$ cat src/rtl/mem_arb_pkg.sv
// Shared types and defaults for the two-port memory arbiter.
// Latency: n/a (types and constants only).
// Backpressure: n/a.
package mem_arb_pkg;

    typedef enum logic [1:0] {
        IDLE = 2'd0,
        BUSY = 2'd1,
        RESP = 2'd2
    } state_e;

    localparam logic GRANT_A = 1'b0;
    localparam logic GRANT_B = 1'b1;

    localparam int DEF_WIDTH   = 16;
    localparam int DEF_DEPTH   = 64;
    localparam int DEF_TIMEOUT = 15;

endpackage

$ cat src/rtl/mem_arb_2p_rr_arb2.sv
// Two-input round-robin grant with a one-bit priority pointer.
// Latency: grant is combinational from req_i; pointer moves on the edge where update_i is high.
// Backpressure: none; the caller decides when a grant is consumed via update_i.
// Ports: clk_i/rst_i clock and async active-high reset; req_i[0]=A, req_i[1]=B;
//        update_i advances the pointer past the current grant; gnt_o one-hot grant.
module rr_arb2 (
    input  logic       clk_i,
    input  logic       rst_i,
    input  logic [1:0] req_i,
    input  logic       update_i,
    output logic [1:0] gnt_o
);

    // 0: A wins a tie, 1: B wins a tie
    logic ptr_q, ptr_d;

    always_comb begin
        case (req_i)
            2'b01:   gnt_o = 2'b01;
            2'b10:   gnt_o = 2'b10;
            2'b11:   gnt_o = ptr_q ? 2'b10 : 2'b01;
            default: gnt_o = 2'b00;
        endcase
    end

    // After serving A, favour B next, and vice versa.
    always_comb begin
        ptr_d = ptr_q;
        if (update_i && (gnt_o != 2'b00)) begin
            ptr_d = gnt_o[0];
        end
    end

    always_ff @(posedge clk_i or posedge rst_i) begin
        if (rst_i) begin
            ptr_q <= 1'b0;
        end else begin
            ptr_q <= ptr_d;
        end
    end

endmodule

$ cat src/rtl/mem_arb_2p.sv
// Round-robin arbiter letting two requesters share one memory valid/ready slave port.
// Latency: m_valid_o rises on the sampling edge; requester ready pulses on the edge m_ready_i is seen; 3 cycles minimum.
// Backpressure: holds the request until m_ready_i or TIMEOUT BUSY cycles (then responds with err); requesters wait for ready.
// Ports: a_*/b_* requester sides (valid, wr_rd, addr, wdata in; rdata, ready, err out);
//        m_* memory side (valid, wr_rd, addr, wdata out; rdata, ready in). All outputs registered.
module mem_arb_2p
    import mem_arb_pkg::*;
#(
    parameter int WIDTH      = DEF_WIDTH,
    parameter int DEPTH      = DEF_DEPTH,
    parameter int ADDR_WIDTH = $clog2(DEPTH),
    parameter int TIMEOUT    = DEF_TIMEOUT
) (
    input  logic                  clk_i,
    input  logic                  rst_i,
    input  logic                  a_valid_i,
    input  logic                  a_wr_rd_i,
    input  logic [ADDR_WIDTH-1:0] a_addr_i,
    input  logic [WIDTH-1:0]      a_wdata_i,
    output logic [WIDTH-1:0]      a_rdata_o,
    output logic                  a_ready_o,
    output logic                  a_err_o,
    input  logic                  b_valid_i,
    input  logic                  b_wr_rd_i,
    input  logic [ADDR_WIDTH-1:0] b_addr_i,
    input  logic [WIDTH-1:0]      b_wdata_i,
    output logic [WIDTH-1:0]      b_rdata_o,
    output logic                  b_ready_o,
    output logic                  b_err_o,
    output logic                  m_valid_o,
    output logic                  m_wr_rd_o,
    output logic [ADDR_WIDTH-1:0] m_addr_o,
    output logic [WIDTH-1:0]      m_wdata_o,
    input  logic [WIDTH-1:0]      m_rdata_i,
    input  logic                  m_ready_i
);

    localparam int               CNT_W    = $clog2(TIMEOUT + 1);
    localparam logic [CNT_W-1:0] CNT_LAST = CNT_W'(TIMEOUT - 1);

    state_e                state_q, state_d;
    logic                  gnt_q, gnt_d;
    logic                  m_valid_q, m_valid_d;
    logic                  m_wr_rd_q, m_wr_rd_d;
    logic [ADDR_WIDTH-1:0] m_addr_q, m_addr_d;
    logic [WIDTH-1:0]      m_wdata_q, m_wdata_d;
    logic [CNT_W-1:0]      cnt_q, cnt_d;
    logic                  a_ready_q, a_ready_d, a_err_q, a_err_d;
    logic                  b_ready_q, b_ready_d, b_err_q, b_err_d;
    logic [WIDTH-1:0]      a_rdata_q, a_rdata_d, b_rdata_q, b_rdata_d;

    logic [1:0]            arb_req, arb_gnt;
    logic                  arb_upd;
    logic                  timeout_hit, resp_fire, resp_err;
    logic [WIDTH-1:0]      resp_rdata;

    // cnt_q counts completed BUSY cycles; this is the last one allowed.
    assign timeout_hit = (cnt_q == CNT_LAST);
    assign resp_fire   = (state_q == BUSY) && (m_ready_i || timeout_hit);
    // m_ready_i takes precedence over a timeout landing on the same edge.
    assign resp_err    = !m_ready_i;
    assign resp_rdata  = (m_ready_i && !m_wr_rd_q) ? m_rdata_i : '0;

    // Requests are only arbitrated in IDLE. In RESP the served port is fed
    // back as a one-hot request so the pointer steps past it.
    always_comb begin
        arb_req = 2'b00;
        case (state_q)
            IDLE:    arb_req = {b_valid_i, a_valid_i};
            RESP:    arb_req = (gnt_q == GRANT_B) ? 2'b10 : 2'b01;
            default: arb_req = 2'b00;
        endcase
    end

    assign arb_upd = (state_q == RESP);

    rr_arb2 u_rr_arb2 (
        .clk_i    (clk_i),
        .rst_i    (rst_i),
        .req_i    (arb_req),
        .update_i (arb_upd),
        .gnt_o    (arb_gnt)
    );

    // FSM: state register
    always_ff @(posedge clk_i or posedge rst_i) begin
        if (rst_i) begin
            state_q <= IDLE;
        end else begin
            state_q <= state_d;
        end
    end

    // FSM: next state
    always_comb begin
        state_d = state_q;
        case (state_q)
            IDLE:    if (arb_gnt != 2'b00) state_d = BUSY;
            BUSY:    if (resp_fire) state_d = RESP;
            RESP:    state_d = IDLE;
            default: state_d = IDLE;
        endcase
    end

    // FSM: next values of the registered outputs
    always_comb begin
        gnt_d     = gnt_q;
        m_valid_d = m_valid_q;
        m_wr_rd_d = m_wr_rd_q;
        m_addr_d  = m_addr_q;
        m_wdata_d = m_wdata_q;
        cnt_d     = cnt_q;
        a_ready_d = 1'b0;
        a_err_d   = 1'b0;
        a_rdata_d = a_rdata_q;
        b_ready_d = 1'b0;
        b_err_d   = 1'b0;
        b_rdata_d = b_rdata_q;
        case (state_q)
            IDLE: begin
                cnt_d     = '0;
                m_valid_d = (arb_gnt != 2'b00);
                if (arb_gnt[1]) begin
                    gnt_d     = GRANT_B;
                    m_wr_rd_d = b_wr_rd_i;
                    m_addr_d  = b_addr_i;
                    m_wdata_d = b_wdata_i;
                end else if (arb_gnt[0]) begin
                    gnt_d     = GRANT_A;
                    m_wr_rd_d = a_wr_rd_i;
                    m_addr_d  = a_addr_i;
                    m_wdata_d = a_wdata_i;
                end
            end
            BUSY: begin
                cnt_d = cnt_q + CNT_W'(1);
                if (resp_fire) begin
                    m_valid_d = 1'b0;
                    if (gnt_q == GRANT_B) begin
                        b_ready_d = 1'b1;
                        b_err_d   = resp_err;
                        b_rdata_d = resp_rdata;
                    end else begin
                        a_ready_d = 1'b1;
                        a_err_d   = resp_err;
                        a_rdata_d = resp_rdata;
                    end
                end
            end
            default: begin
                // RESP and any unreachable encoding
                cnt_d     = '0;
                m_valid_d = 1'b0;
            end
        endcase
    end

    always_ff @(posedge clk_i or posedge rst_i) begin
        if (rst_i) begin
            gnt_q     <= GRANT_A;
            m_valid_q <= 1'b0;
            m_wr_rd_q <= 1'b0;
            m_addr_q  <= '0;
            m_wdata_q <= '0;
            cnt_q     <= '0;
            a_ready_q <= 1'b0;
            a_err_q   <= 1'b0;
            a_rdata_q <= '0;
            b_ready_q <= 1'b0;
            b_err_q   <= 1'b0;
            b_rdata_q <= '0;
        end else begin
            gnt_q     <= gnt_d;
            m_valid_q <= m_valid_d;
            m_wr_rd_q <= m_wr_rd_d;
            m_addr_q  <= m_addr_d;
            m_wdata_q <= m_wdata_d;
            cnt_q     <= cnt_d;
            a_ready_q <= a_ready_d;
            a_err_q   <= a_err_d;
            a_rdata_q <= a_rdata_d;
            b_ready_q <= b_ready_d;
            b_err_q   <= b_err_d;
            b_rdata_q <= b_rdata_d;
        end
    end

    assign m_valid_o = m_valid_q;
    assign m_wr_rd_o = m_wr_rd_q;
    assign m_addr_o  = m_addr_q;
    assign m_wdata_o = m_wdata_q;
    assign a_ready_o = a_ready_q;
    assign a_err_o   = a_err_q;
    assign a_rdata_o = a_rdata_q;
    assign b_ready_o = b_ready_q;
    assign b_err_o   = b_err_q;
    assign b_rdata_o = b_rdata_q;

endmodule
$ cat config.mk
export PLATFORM = asap7
export DESIGN_NAME = mem_arb_2p
export DESIGN_NICKNAME = d
export VERILOG_FILES = /design/src/rtl/mem_arb_pkg.sv /design/src/rtl/mem_arb_2p_rr_arb2.sv /design/src/rtl/mem_arb_2p.sv
export SDC_FILE = /design/constraint.sdc
export NUM_CORES = 1
export LEC_CHECK = 0
export BUFFER_PORTS_ARGS = -buffer_cell BUFx2_ASAP7_75t_R
export CAP_MARGIN = 5
export CORE_ASPECT_RATIO = 0.6
export CORE_MARGIN = 1
export CORE_UTILIZATION = 51
export CORNER = TC
export CTS_CLUSTER_DIAMETER = 50
export DETAILED_ROUTE_END_ITERATION = 8
export HOLD_SLACK_MARGIN = 3.0
export PLACE_DENSITY = 0.81
export SLEW_MARGIN = 10
export SYNTH_ARGS = -nofsm -noshare
export SYNTH_HDL_FRONTEND = slang
export SYNTH_SLANG_ARGS = --single-unit
$ cat constraint.sdc
# times in ps, capacitances in fF
create_clock -name clk_i -period 260 [get_ports clk_i]
set_input_delay 0 -clock clk_i [delete_from_list [all_inputs] [get_ports clk_i]]
set_output_delay 0 -clock clk_i [all_outputs]
set_load 3 [all_outputs]
==> Word level (Yosys, flattened, before mapping) <==
Cells that the tools add are included.
{ "classes": {"add_sub_neg": 1, "n_eq_ne": 8, "mux": 31, "bitwise": 1, "n_reduce_logical": 12} }
{ "op_table": {"columns": ["op", "n"], "rows": [
  ["$mux W16", 3],
  ["$mux W1", 17],
  ["$mux W6", 2],
  ["$mux W2", 4],
  ["$pmux W2 S2", 2],
  ["$eq A2 B2 Y1 const B", 3],
  ["$pmux W2 S3", 1],
  ["$reduce_and A3 Y1", 2],
  ["$add A4 B1 Y4 const B", 1],
  ["$eq A2 B1 Y1 const B", 2],
  ["$eq A4 B4 Y1 const B", 1],
  ["$mux W4", 1],
  ["$ne A2 B2 Y1 const B", 2],
  ["$reduce_and A2 Y1", 2],
  ["$logic_and A1 B1 Y1", 3],
  ["$logic_not A1 Y1", 2],
  ["$logic_not A2 Y1", 1],
  ["$pmux W1 S2", 1],
  ["$reduce_bool A2 Y1", 1],
  ["$logic_or A1 B1 Y1", 1],
  ["$not A1 Y1", 1]
]} }
{ "totals": {"ff_bits": 68, "output_inout_bits": 60} }

==> Longest topological paths before layout <==
Gate-level depths: netlist of run 1.
{ "logic_depth": {"depth_word": 7, "depth_mapped": 5, "ltp_nobuf": 4} }

==> Modules after synthesis <==
A second synthesis of run 1 with hierarchy kept.
{ "hier_totals": {"hier_cells": 323, "area_unflattened_um2": 47.225} }
{ "by_module_without_submodules": {"columns": ["module", "n_inst", "cells_per_inst", "area_each_um2"], "rows": [
  ["mem_arb_2p", 1, 314, 46.204],
  ["rr_arb2", 1, 9, 1.021]
]} }

==> Worst setup path after synthesis of run 1 <==
No wires, ideal clock.
{ "synth_path": {"path_type": "reg2reg", "from": "register state_q[0]", "to": "register m_wdata_q[7] (netlist: m_wdata_o[7])", "setup_ps": 20.5, "arrival_ps": 193.7, "t_required_ps": 239.5, "setup_slack_ps": 45.8, "path_stages_with_launch": 6, "path_buffers": 2, "synth_period_minus_slack_ps": 214.2, "cell_sequence": "DFFASRHQNx1 > OA211x2 > BUFx6f > BUFx12f > NOR2x1 > AO221x2"} }
{ "synth_via": {"elab_chain_cells": 6, "word_cells_on_any_way": 10} }
{ "synth_rtl": {"columns": ["item", "line_no", "source"], "rows": [
  ["start: declaration", "mem_arb_2p.sv:41", "state_e state_q, state_d;"],
  ["start signal: assignment", "mem_arb_2p.sv:90", "state_q <= state_d;"],
  ["$eq A2 B2 Y1 or $logic_not A2 Y1 (tied branches)", "mem_arb_2p.sv:68, mem_arb_2p.sv:119", null],
  ["$pmux W2 S2", "mem_arb_2p.sv:68", "case (state_q)"],
  ["$eq A2 B2 Y1 or $eq A2 B1 Y1 (tied branches)", "mem_arb_2p_rr_arb2.sv:18", "case (req_i)"],
  ["$pmux W2 S3", "mem_arb_2p_rr_arb2.sv:18", null],
  ["$reduce_bool A2 Y1 (no line)", null, null],
  ["$reduce_and A2 Y1 (no line)", null, null],
  ["end signal: assignment", "mem_arb_2p.sv:177", "m_wdata_q <= m_wdata_d;"],
  ["end: declaration", "mem_arb_2p.sv:46", "logic [WIDTH-1:0] m_wdata_q, m_wdata_d;"]
]} }
Several ways; a longest one is shown, not always the timed one.
A chain may end at the register's enable or synchronous reset.

==> Final worst setup path of run 1 <==
{ "layout_path": {"from": "register u_rr_arb2.ptr_q", "to": "register m_wdata_q[5] (netlist: m_wdata_o[5])"} }
{ "layout_via": {"elab_chain_cells": 4, "word_cells_on_any_way": 5} }
{ "layout_rtl": {"columns": ["item", "line_no", "source"], "rows": [
  ["start: declaration", "mem_arb_2p_rr_arb2.sv:15", "logic ptr_q, ptr_d;"],
  ["start signal: assignment", "mem_arb_2p_rr_arb2.sv:38", "ptr_q <= ptr_d;"],
  ["$mux W2 *", "mem_arb_2p_rr_arb2.sv:21", "2'b11: gnt_o = ptr_q ? 2'b10 : 2'b01;"],
  ["$pmux W2 S3 *", "mem_arb_2p_rr_arb2.sv:18", null],
  ["$reduce_bool A2 Y1 (no line)", null, null],
  ["$reduce_and A2 Y1 (no line)", null, null]
]} }
Mark *: on every way between the ends. The rest lies on a longest branch, timed or not.

==> results of run 1 <==
==> metal layers <==
| metal | up-vias | GRT usage |
|---|---|---|
| M1 | 1614 | - |
| M2 | 2278 | 0.215 |
| M3 | 455 | 0.189 |
| M4 | 123 | 0.0424 |
| M5 | 0 | 0.0720 |
| M6 | 0 | 0 |
| M7 | - | 0 |
==> how the worst max path moves through the flow <==
| stage | startpoint | to | slack, ps | depth (start not counted) |
|---|---|---|---|---|
| detailed placement | state_q[1]$_DFFE_PP0P_ | m_addr_o[2]$_DFFE_PP0P_ | 26 | 4 |
| finish | u_rr_arb2.ptr_q$_DFFE_PP0P_ | m_wdata_o[5]$_DFFE_PP0P_ | 4 | 4 |
| CTS | state_q[1]$_DFFE_PP0P_ | m_wdata_o[15]$_DFFE_PP0P_ | 9 | 5 |
| global route | u_rr_arb2.ptr_q$_DFFE_PP0P_ | m_wdata_o[8]$_DFFE_PP0P_ | 3 | 4 |
| global placement | state_q[1]$_DFFE_PP0P_ | m_addr_o[3]$_DFFE_PP0P_ | 29 | 4 |
| floorplan | state_q[0]$_DFFE_PP0P_ | m_wdata_o[7]$_DFFE_PP0P_ | 46 | 5 |
==> stage by stage <==
stage	instances	power (mW)
global route	712	1.70
finish	712	1.65
detailed placement	500	1.25
CTS	620	1.58
floorplan	331	1.08
global placement	500	1.24
==> power breakdown <==
part / switching (mW) / leakage [nW] / internal (mW) / total [mW]
combinational: 0.437 / 35.5 / 0.426 / 0.863
sequential: 0.0749 / 11.1 / 0.473 / 0.548
clock: 0.108 / 2.56 / 0.135 / 0.244
==> sequential cells by signal, summed over array words and instances (netlist names) <==
signal	cells
u_rr_arb2.ptr_q	1
m_wdata_o	16
b_ready_o	1
b_rdata_o	16
b_err_o	1
a_err_o	1
state_q	2
cnt_q	4
a_rdata_o	16
m_wr_rd_o	1
m_valid_o	1
gnt_q	1
m_addr_o	6
a_ready_o	1
==> placed cells by master (no fill, tap or decap), drive strengths merged <==
cell type	Yosys	routed
AND4	1	1
AO221	23	23
OA21	1	1
XOR2	1	1
INV	69	71
BUF	15	341
OAI21	3	3
XNOR2	1	1
TIEHI	1	68
DFFASRHQN	68	68
AND3	10	10
AND2	5	5
OA211	1	1
AO21	2	2
OR3	2	2
AO32	32	32
AO31	1	1
NAND2	3	4
NOR2	25	25
==> worst register-to-register path, stage by stage (launching register included) <==
cell and delay (ps):
DFFASRHQNx1 76, NAND2x1 23, AND4x2 69, AO221x2 52
BUFx2 19
==> cells by family (layout without fill, tap and decap cells) <==
group                  Yosys count  in the layout  synth area share
AO/OA/AOI/OAI                   63             63             0.192
other                            1             68          0.000995
AND/OR/NAND/NOR                 46             47             0.100
flip-flops                      68             68             0.586
XOR/XNOR                         2              2           0.00730
buffers and inverters           84            412             0.113
==> area by class of cell <==
type | count | area (µm²) | area share
flip-flops and latches | 68 | 25.8 | 0.355
repair buffers | 327 | 24.1 | 0.331
multi-input cells | 112 | 13.3 | 0.183
inverters | 69 | 3.06 | 0.0421
tie cells | 68 | 2.97 | 0.0409
clock buffers | 14 | 1.85 | 0.0255
well taps | 52 | 1.52 | 0.0209
clock inverters | 2 | 0.146 | 0.00201
==> repair_timing <==
action                                  in CTS  in global routing
setup buffers                                0                  1
hold endpoints to repair                    90                 63
endpoints found under the setup margin       0                  6
hold buffers                               104                 90
==> results.cfg, run 1 <==
[run_status]
outcome = complete, no violations

[clock_tree]
numCtsBuffers = 9
clk_pin_slew_ps = 23
cts_buffer_depth = 2
cts_tree = built
htree_num_levels = 3
clockRootBuffer = BUFx4
cts.sinks = 68
clock_latency_ps = 62
cts_resized = 0

[global_routing]
grt_max_degree = 41
grt_pass1_vias = 3749
track_usage = 0.104
grt_overflow = 0
grt_pass1_wl_um = 1720

[place]
dpl.hpwl_um = 698
place_ws_ps = 25.9
place_area_um2 = 56.3
place.gp.congestion = 0.554
io_buffers = 126

[yosys]
ys_seq_area_frac = 0.586
yosysTopAreaCell = DFFASRHQNx1
synth.distinct_cells = 26
ys_warn_count = 1
ys_top_cells_by_area = DFFASRHQNx1, AO221x2, INVx1
async_flop_share = 1.00
syn-cell-area_um2 = 44.0
ys_ff_latch = 68
yosys_most_used_dff = DFFASRHQNx1
synth_cells = 264
postSynthAreaPerCell_um2 = 0.167
synth_common_cells = DFFASRHQNx1, INVx1, AO32x1, NOR2x1, AO221x2
synth_top_cell_area_share = 0.586

[timing]
min_period_over_period = 0.987
finalCriticalPeriod_ps = 256
holdWs_ps = 10.3
maxSlewHeadroom = 0.683
setup_viol = 0
hold_viol = 0
worst_slew_pin_slew_ps = 101
setup_tns_ps = 0
finalClockSkew_ps = 4.32
rsz0062_at_grt = false
fmax_ghz = 3.90
drv_slew = 0
layout_setup_ws_ps = 3.50

[route]
vias = 4470
top_layer_used = M5
drc = 0
route.m4.wl_um = 174
drt-m2-wl_um = 354
totalWireLength_um = 1280
wl_m3_um = 643
drt-vias-per-instance = 6.28
drt_iter0_drc = 143
routedWlPerCell_um = 1.80
firstDrtPassIters = 6
ant_nets = 0

[pwr]
leakage_nw = 49.2
p_per_area_nw_per_um2 = 22800
ir_drop_mv = 7.04

[finish]
num_antenna_cells = 0
fin_area_um2 = 72.7
fin_util = 0.867
fin_nets = 722
drive_above_1_share = 0.586
layout-area-overhead-vs-synth_pct = 65.3
fill_cells = 304

[worst_hold_path]
hold_class = in -> async

[critical_path]
reg2reg_depth = 4
crit_type = reg -> reg
crit_fanout = 24
slowest_stage = DFFASRHQNx1
critPathArrivalTime_ps = 302
crit_path_start_kind = flop
crit_buf_inv = 1
path_delay_family = simple AND/OR/NAND/NOR gates
rr_endpoint = m_wdata_o[5]$_DFFE_PP0P_
r2r_slack_ps = 4
worstSetupEndpointType = flop
slowest_delay_ps = 76
worstPathRequired_ps = 305
crit_path_cell_trace = NAND2x1, AND4x2, AO221x2, BUFx2
rr_startpoint = u_rr_arb2.ptr_q$_DFFE_PP0P_

[run]
cap_violations = 0

[die]
initial_core_util = 0.525
rows = 26
core_area_um2 = 83.8
die_x_um = 14.0
die-area_um2 = 129
io_pins = 127
chipHeight_um = 9.19
Power figures use the tool's default switching activity.
==> inputs of run 2 (changes only) <==
Settings changed: CORE_UTILIZATION 51 to 40, PLACE_DENSITY 0.81 to 0.66, RECOVER_POWER set to 100.
==> run 2 against run 1 <==
Critical path depth grew 1. Maximum frequency rose by 2.5%. Clock skew down 0.61 ps. Wire length shrank 3.0%. First-iteration DRC count down 14%. Clock power shrank 2%. Die area rose by 22%.
==> results.cfg, run 2 (synthesized netlist as in run 1, its figures left out) <==
[timing]
min_period_over_period = 0.962
setup_tns_ps = 0
rsz0062_at_grt = false
holdWs_ps = 9.12
finalCriticalPeriod_ps = 250
drv_slew = 0
hold_viol = 0
fmax_ghz = 4.00
finalClockSkew_ps = 3.71
worst_slew_pin_slew_ps = 313
maxSlewHeadroom = 0.0211
setup_viol = 0

[place]
io_buffers = 126
place.gp.congestion = 0.553
dpl.hpwl_um = 722

[finish]
drive_above_1_share = 0.593
fin_nets = 733
fin_util = 0.693
layout_common_cells = BUFx2, DFFASRHQNx1, TIEHIx1
layout_commonest_cell = BUFx2
num_antenna_cells = 0
layout-area-overhead-vs-synth_pct = 66.7

[die]
core_area_um2 = 106
chipHeight_um = 10.1
die-area_um2 = 157
die_x_um = 15.5
rows = 29
io_pins = 127
initial_core_util = 0.416

[route]
drt_iter0_drc = 123
route.m4.wl_um = 138
drc = 0
ant_nets = 0
drt-m2-wl_um = 375
firstDrtPassIters = 4
totalWireLength_um = 1250
drt-vias-per-instance = 5.98
routedWlPerCell_um = 1.71
vias = 4362
wl_m3_um = 626

[pwr]
leakage_nw = 49.4
p_per_area_nw_per_um2 = 21700
ir_drop_mv = 5.25

[critical_path]
worstPathRequired_ps = 306
slowest_delay_ps = 80
crit_path_start_kind = flop
critPathArrivalTime_ps = 296
worstSetupEndpointType = flop
crit_path_cell_trace = OA211x2, BUFx3, NOR2x1, AO221x1, BUFx2
crit_fanout = 17
slowest_stage = DFFASRHQNx1
crit_type = reg -> reg

[clock_tree]
cts.sinks = 68
clk_pin_slew_ps = 21
clockRootBuffer = BUFx4
htree_num_levels = 3
cts_tree = built
clock_latency_ps = 62
cts_buffer_depth = 2
numCtsBuffers = 9

[global_routing]
grt_pass1_wl_um = 1720
m4_usage = 0.0346
grt_pass1_vias = 3764
m2_usage = 0.175
grt_overflow = 0
m3_usage = 0.167
track_usage = 0.0858
top_usage_layer = M2
grt_max_degree = 69

[worst_hold_path]
hold_class = in -> reg

[run_status]
outcome = complete, no violations

[run]
cap_violations = 0
## run 2: final cells by class
cell class	instances	area, µm²
flip-flops and latches	68	25.8
well taps	58	1.69
clock inverters	2	0.146
fillers	516	32.4
multi-input cells	111	13.1
repair buffers	339	24.8
inverters	69	3.06
tie cells	68	2.97
clock buffers	14	1.78
## run 2: worst paths after layout
path                                              to  depth (start not counted)  slack (ps)                 startpoint
min reg2reg                a_rdata_o[13]$_DFFE_PP0P_                          2          67  a_rdata_o[13]$_DFFE_PP0P_
min                           state_q[0]$_DFFE_PP0P_                          5           9                  m_ready_i
max                          m_addr_o[4]$_DFFE_PP0P_                          5          10     state_q[1]$_DFFE_PP0P_
min in group asynchronous   a_rdata_o[3]$_DFFE_PP0P_                          6          68                      rst_i
max reg2reg                  m_addr_o[4]$_DFFE_PP0P_                          5          10     state_q[1]$_DFFE_PP0P_
max in group asynchronous   m_wdata_o[7]$_DFFE_PP0P_                          6         120                      rst_i
## run 2: repair_timing
action | in CTS | in global routing
resized for setup | 0 | 0
setup buffers | 0 | 2
endpoints found under the setup margin | 0 | 2
hold buffers | 107 | 97
hold endpoints to repair | 130 | 98
## run 2: per-stage QoR
step	setup WS (ps)	area [µm²]	total power, mW	cells
final	9.80	73.3	1.59	729
after global routing	2.84	73.3	1.65	729
after CTS	6.75	66.3	1.55	630
after detailed placement	21.6	56.5	1.25	507
after global placement	25.3	56.5	1.24	507
after floorplan	45.8	46.9	1.08	331
## run 2: metal layers
layer	vias to the layer above	part of all wire
M7	-	0
M6	0	0
M5	4	0.084
M4	116	0.11
M3	362	0.50
M2	2245	0.30
M1	1635	-
## run 2: where the power goes
part | total (mW) | switching [mW] | internal [mW]
Combinational | 0.803 | 0.412 | 0.390
Sequential | 0.551 | 0.0779 | 0.473
Clock | 0.239 | 0.109 | 0.130
Total | 1.59 | 0.599 | 0.993
## run 2: critical path: cells and delay by family (launching register included)
family	cells	cell delay (ps)
AO/OA/AOI/OAI	2	74
AND/OR/NAND/NOR	1	17
buffers and inverters	2	59
flip-flops	1	80
==> inputs of run 3 (changes only) <==
Settings changed: RECOVER_POWER 100 to 50.
==> run 3 against run 2 <==
Via count is 0.66% lower. Worst setup slack lost 0.55 ps. First-iteration DRC count down 2.4%. Combinational power up 0.5%. Critical path depth grew 1. Critical path type unchanged. Critical endpoint is now m_wdata_o[4]$_DFFE_PP0P_. Largest cell class unchanged.
==> results.cfg, run 3 (synthesized netlist as in run 1, its figures left out) <==
[route]
drt-m2-wl_um = 376
wl_m3_um = 624
route.m4.wl_um = 133
drt-vias-per-instance = 5.94
totalWireLength_um = 1240
ant_nets = 0
drc = 0
firstDrtPassIters = 4
drt_iter0_drc = 120
vias = 4333
routedWlPerCell_um = 1.70

[pwr]
switching_power_mw = 0.600
p_int_mw = 0.997
leakage_nw = 49.6
p_comb_frac = 0.505
p_per_area_nw_per_um2 = 21700
seq_power_share = 0.345
clkPwrFrac = 0.149
p_total_mw = 1.60
ir_drop_mv = 5.26
swShare = 0.375

[clock_tree]
cts_buffer_depth = 2
clk_pin_slew_ps = 21
clock_latency_ps = 62
clockRootBuffer = BUFx4
cts_tree = built
numCtsBuffers = 9
cts.sinks = 68
htree_num_levels = 3

[global_routing]
grt_pass1_wl_um = 1720
track_usage = 0.0858
grt_overflow = 0
grt_pass1_vias = 3764
grt_max_degree = 69

[finish]
multi_input_area_um2 = 13.2
layout_commonest_cell = BUFx2
layout-area-overhead-vs-synth_pct = 67.0
stdcell_count = 729
drive_above_1_share = 0.595
num_antenna_cells = 0
fin_util = 0.695
layout_common_cells = BUFx2, DFFASRHQNx1, TIEHIx1
fin_nets = 733
fill_cells = 512
seq_area_um2 = 25.8

[run_status]
outcome = complete, no violations

[timing]
hold_viol = 0
min_period_over_period = 0.964
finalClockSkew_ps = 3.63
rsz0062_at_grt = false
drv_slew = 0
fmax_ghz = 3.99
maxSlewHeadroom = 0.0129
setup_viol = 0
holdWs_ps = 9.09
worst_slew_pin_slew_ps = 316
setup_tns_ps = 0
finalCriticalPeriod_ps = 251

[die]
io_pins = 127
initial_core_util = 0.416
die_x_um = 15.5
chipHeight_um = 10.1
rows = 29
die-area_um2 = 157
core_area_um2 = 106

[place]
place_inst = 507
dpl.hpwl_um = 722
io_buffers = 126
place.gp.congestion = 0.553

[critical_path]
crit_path_start_kind = flop
worstPathRequired_ps = 308
slowest_stage = DFFASRHQNx1
worstSetupEndpointType = flop
path_delay_family = flip-flops
crit_buf_inv = 3
slowest_delay_ps = 81
crit_path_cell_trace = OA211x2, BUFx2, BUFx3, NOR2x1, AO221x2, BUFx2
critPathArrivalTime_ps = 298
cp.depth = 6
crit_type = reg -> reg
reg2reg_depth = 6
crit_fanout = 9
crit_top_cell = BUFx2

[worst_hold_path]
hold_class = in -> reg
min_path_cells = 5

[run]
cap_violations = 0
run 3: changes by cell type in the layout (fill, tap and decap cells not counted):
cell    previous run  this run
BUFx3              5         7
AND3x4             1         2
AND3x1             9         8
BUFx2            335       333
run 3: area by class of cell:
class,instances,area share
Sequential cell,68,0.351
Multi-Input combinational cell,111,0.180
Tie cell,68,0.0405
Clock buffer,14,0.0242
Timing Repair Buffer,339,0.338
Clock inverter,2,0.00199
Inverter,69,0.0417
Tap cell,58,0.0230
run 3: per-stage QoR:
| step | setup slack (ps) | cell area [µm²] |
|---|---|---|
| after global routing | 2.23 | 73.4 |
| after global placement | 25.3 | 56.5 |
| after floorplan | 45.8 | 46.9 |
| final | 9.25 | 73.4 |
| after detailed placement | 21.6 | 56.5 |
| after CTS | 6.75 | 66.3 |
run 3: final timing paths:
kind                                              to                       from  slack [ps]
setup / recovery            m_wdata_o[4]$_DFFE_PP0P_     state_q[1]$_DFFE_PP0P_           9
hold / removal                state_q[0]$_DFFE_PP0P_                  m_ready_i           9
setup reg to reg            m_wdata_o[4]$_DFFE_PP0P_     state_q[1]$_DFFE_PP0P_           9
hold reg to reg            a_rdata_o[13]$_DFFE_PP0P_  a_rdata_o[13]$_DFFE_PP0P_          67
max in group asynchronous   m_wdata_o[7]$_DFFE_PP0P_                      rst_i         120
min in group asynchronous   a_rdata_o[3]$_DFFE_PP0P_                      rst_i          66
run 3: routing by layer:
layer	track usage	part of all wire
M5	0.0477	0.084
M6	0	0
M4	0.0346	0.11
M2	0.175	0.30
M3	0.167	0.50
M7	0	0
run 3: power groups by stage:
stage               sequential (mW)  clock [mW]  combinational [mW]
global route                  0.558       0.250               0.844
global placement              0.558           0               0.686
CTS                           0.550       0.241               0.757
floorplan                     0.550           0               0.529
finish                        0.551       0.238               0.807
detailed placement            0.558           0               0.691
run 3: repair_timing:
item / CTS / global route
endpoints found under the setup margin: 0 / 2
setup buffers: 0 / 2
hold buffers: 107 / 97
gates resized for setup: 0 / 0
hold endpoints to repair: 130 / 98
run 3: worst register-to-register path, stage by stage (launching register included):
cell,delay [ps]
DFFASRHQNx1,81
OA211x2,52
BUFx2,21
BUFx3,27
NOR2x1,15
AO221x2,23
BUFx2,19
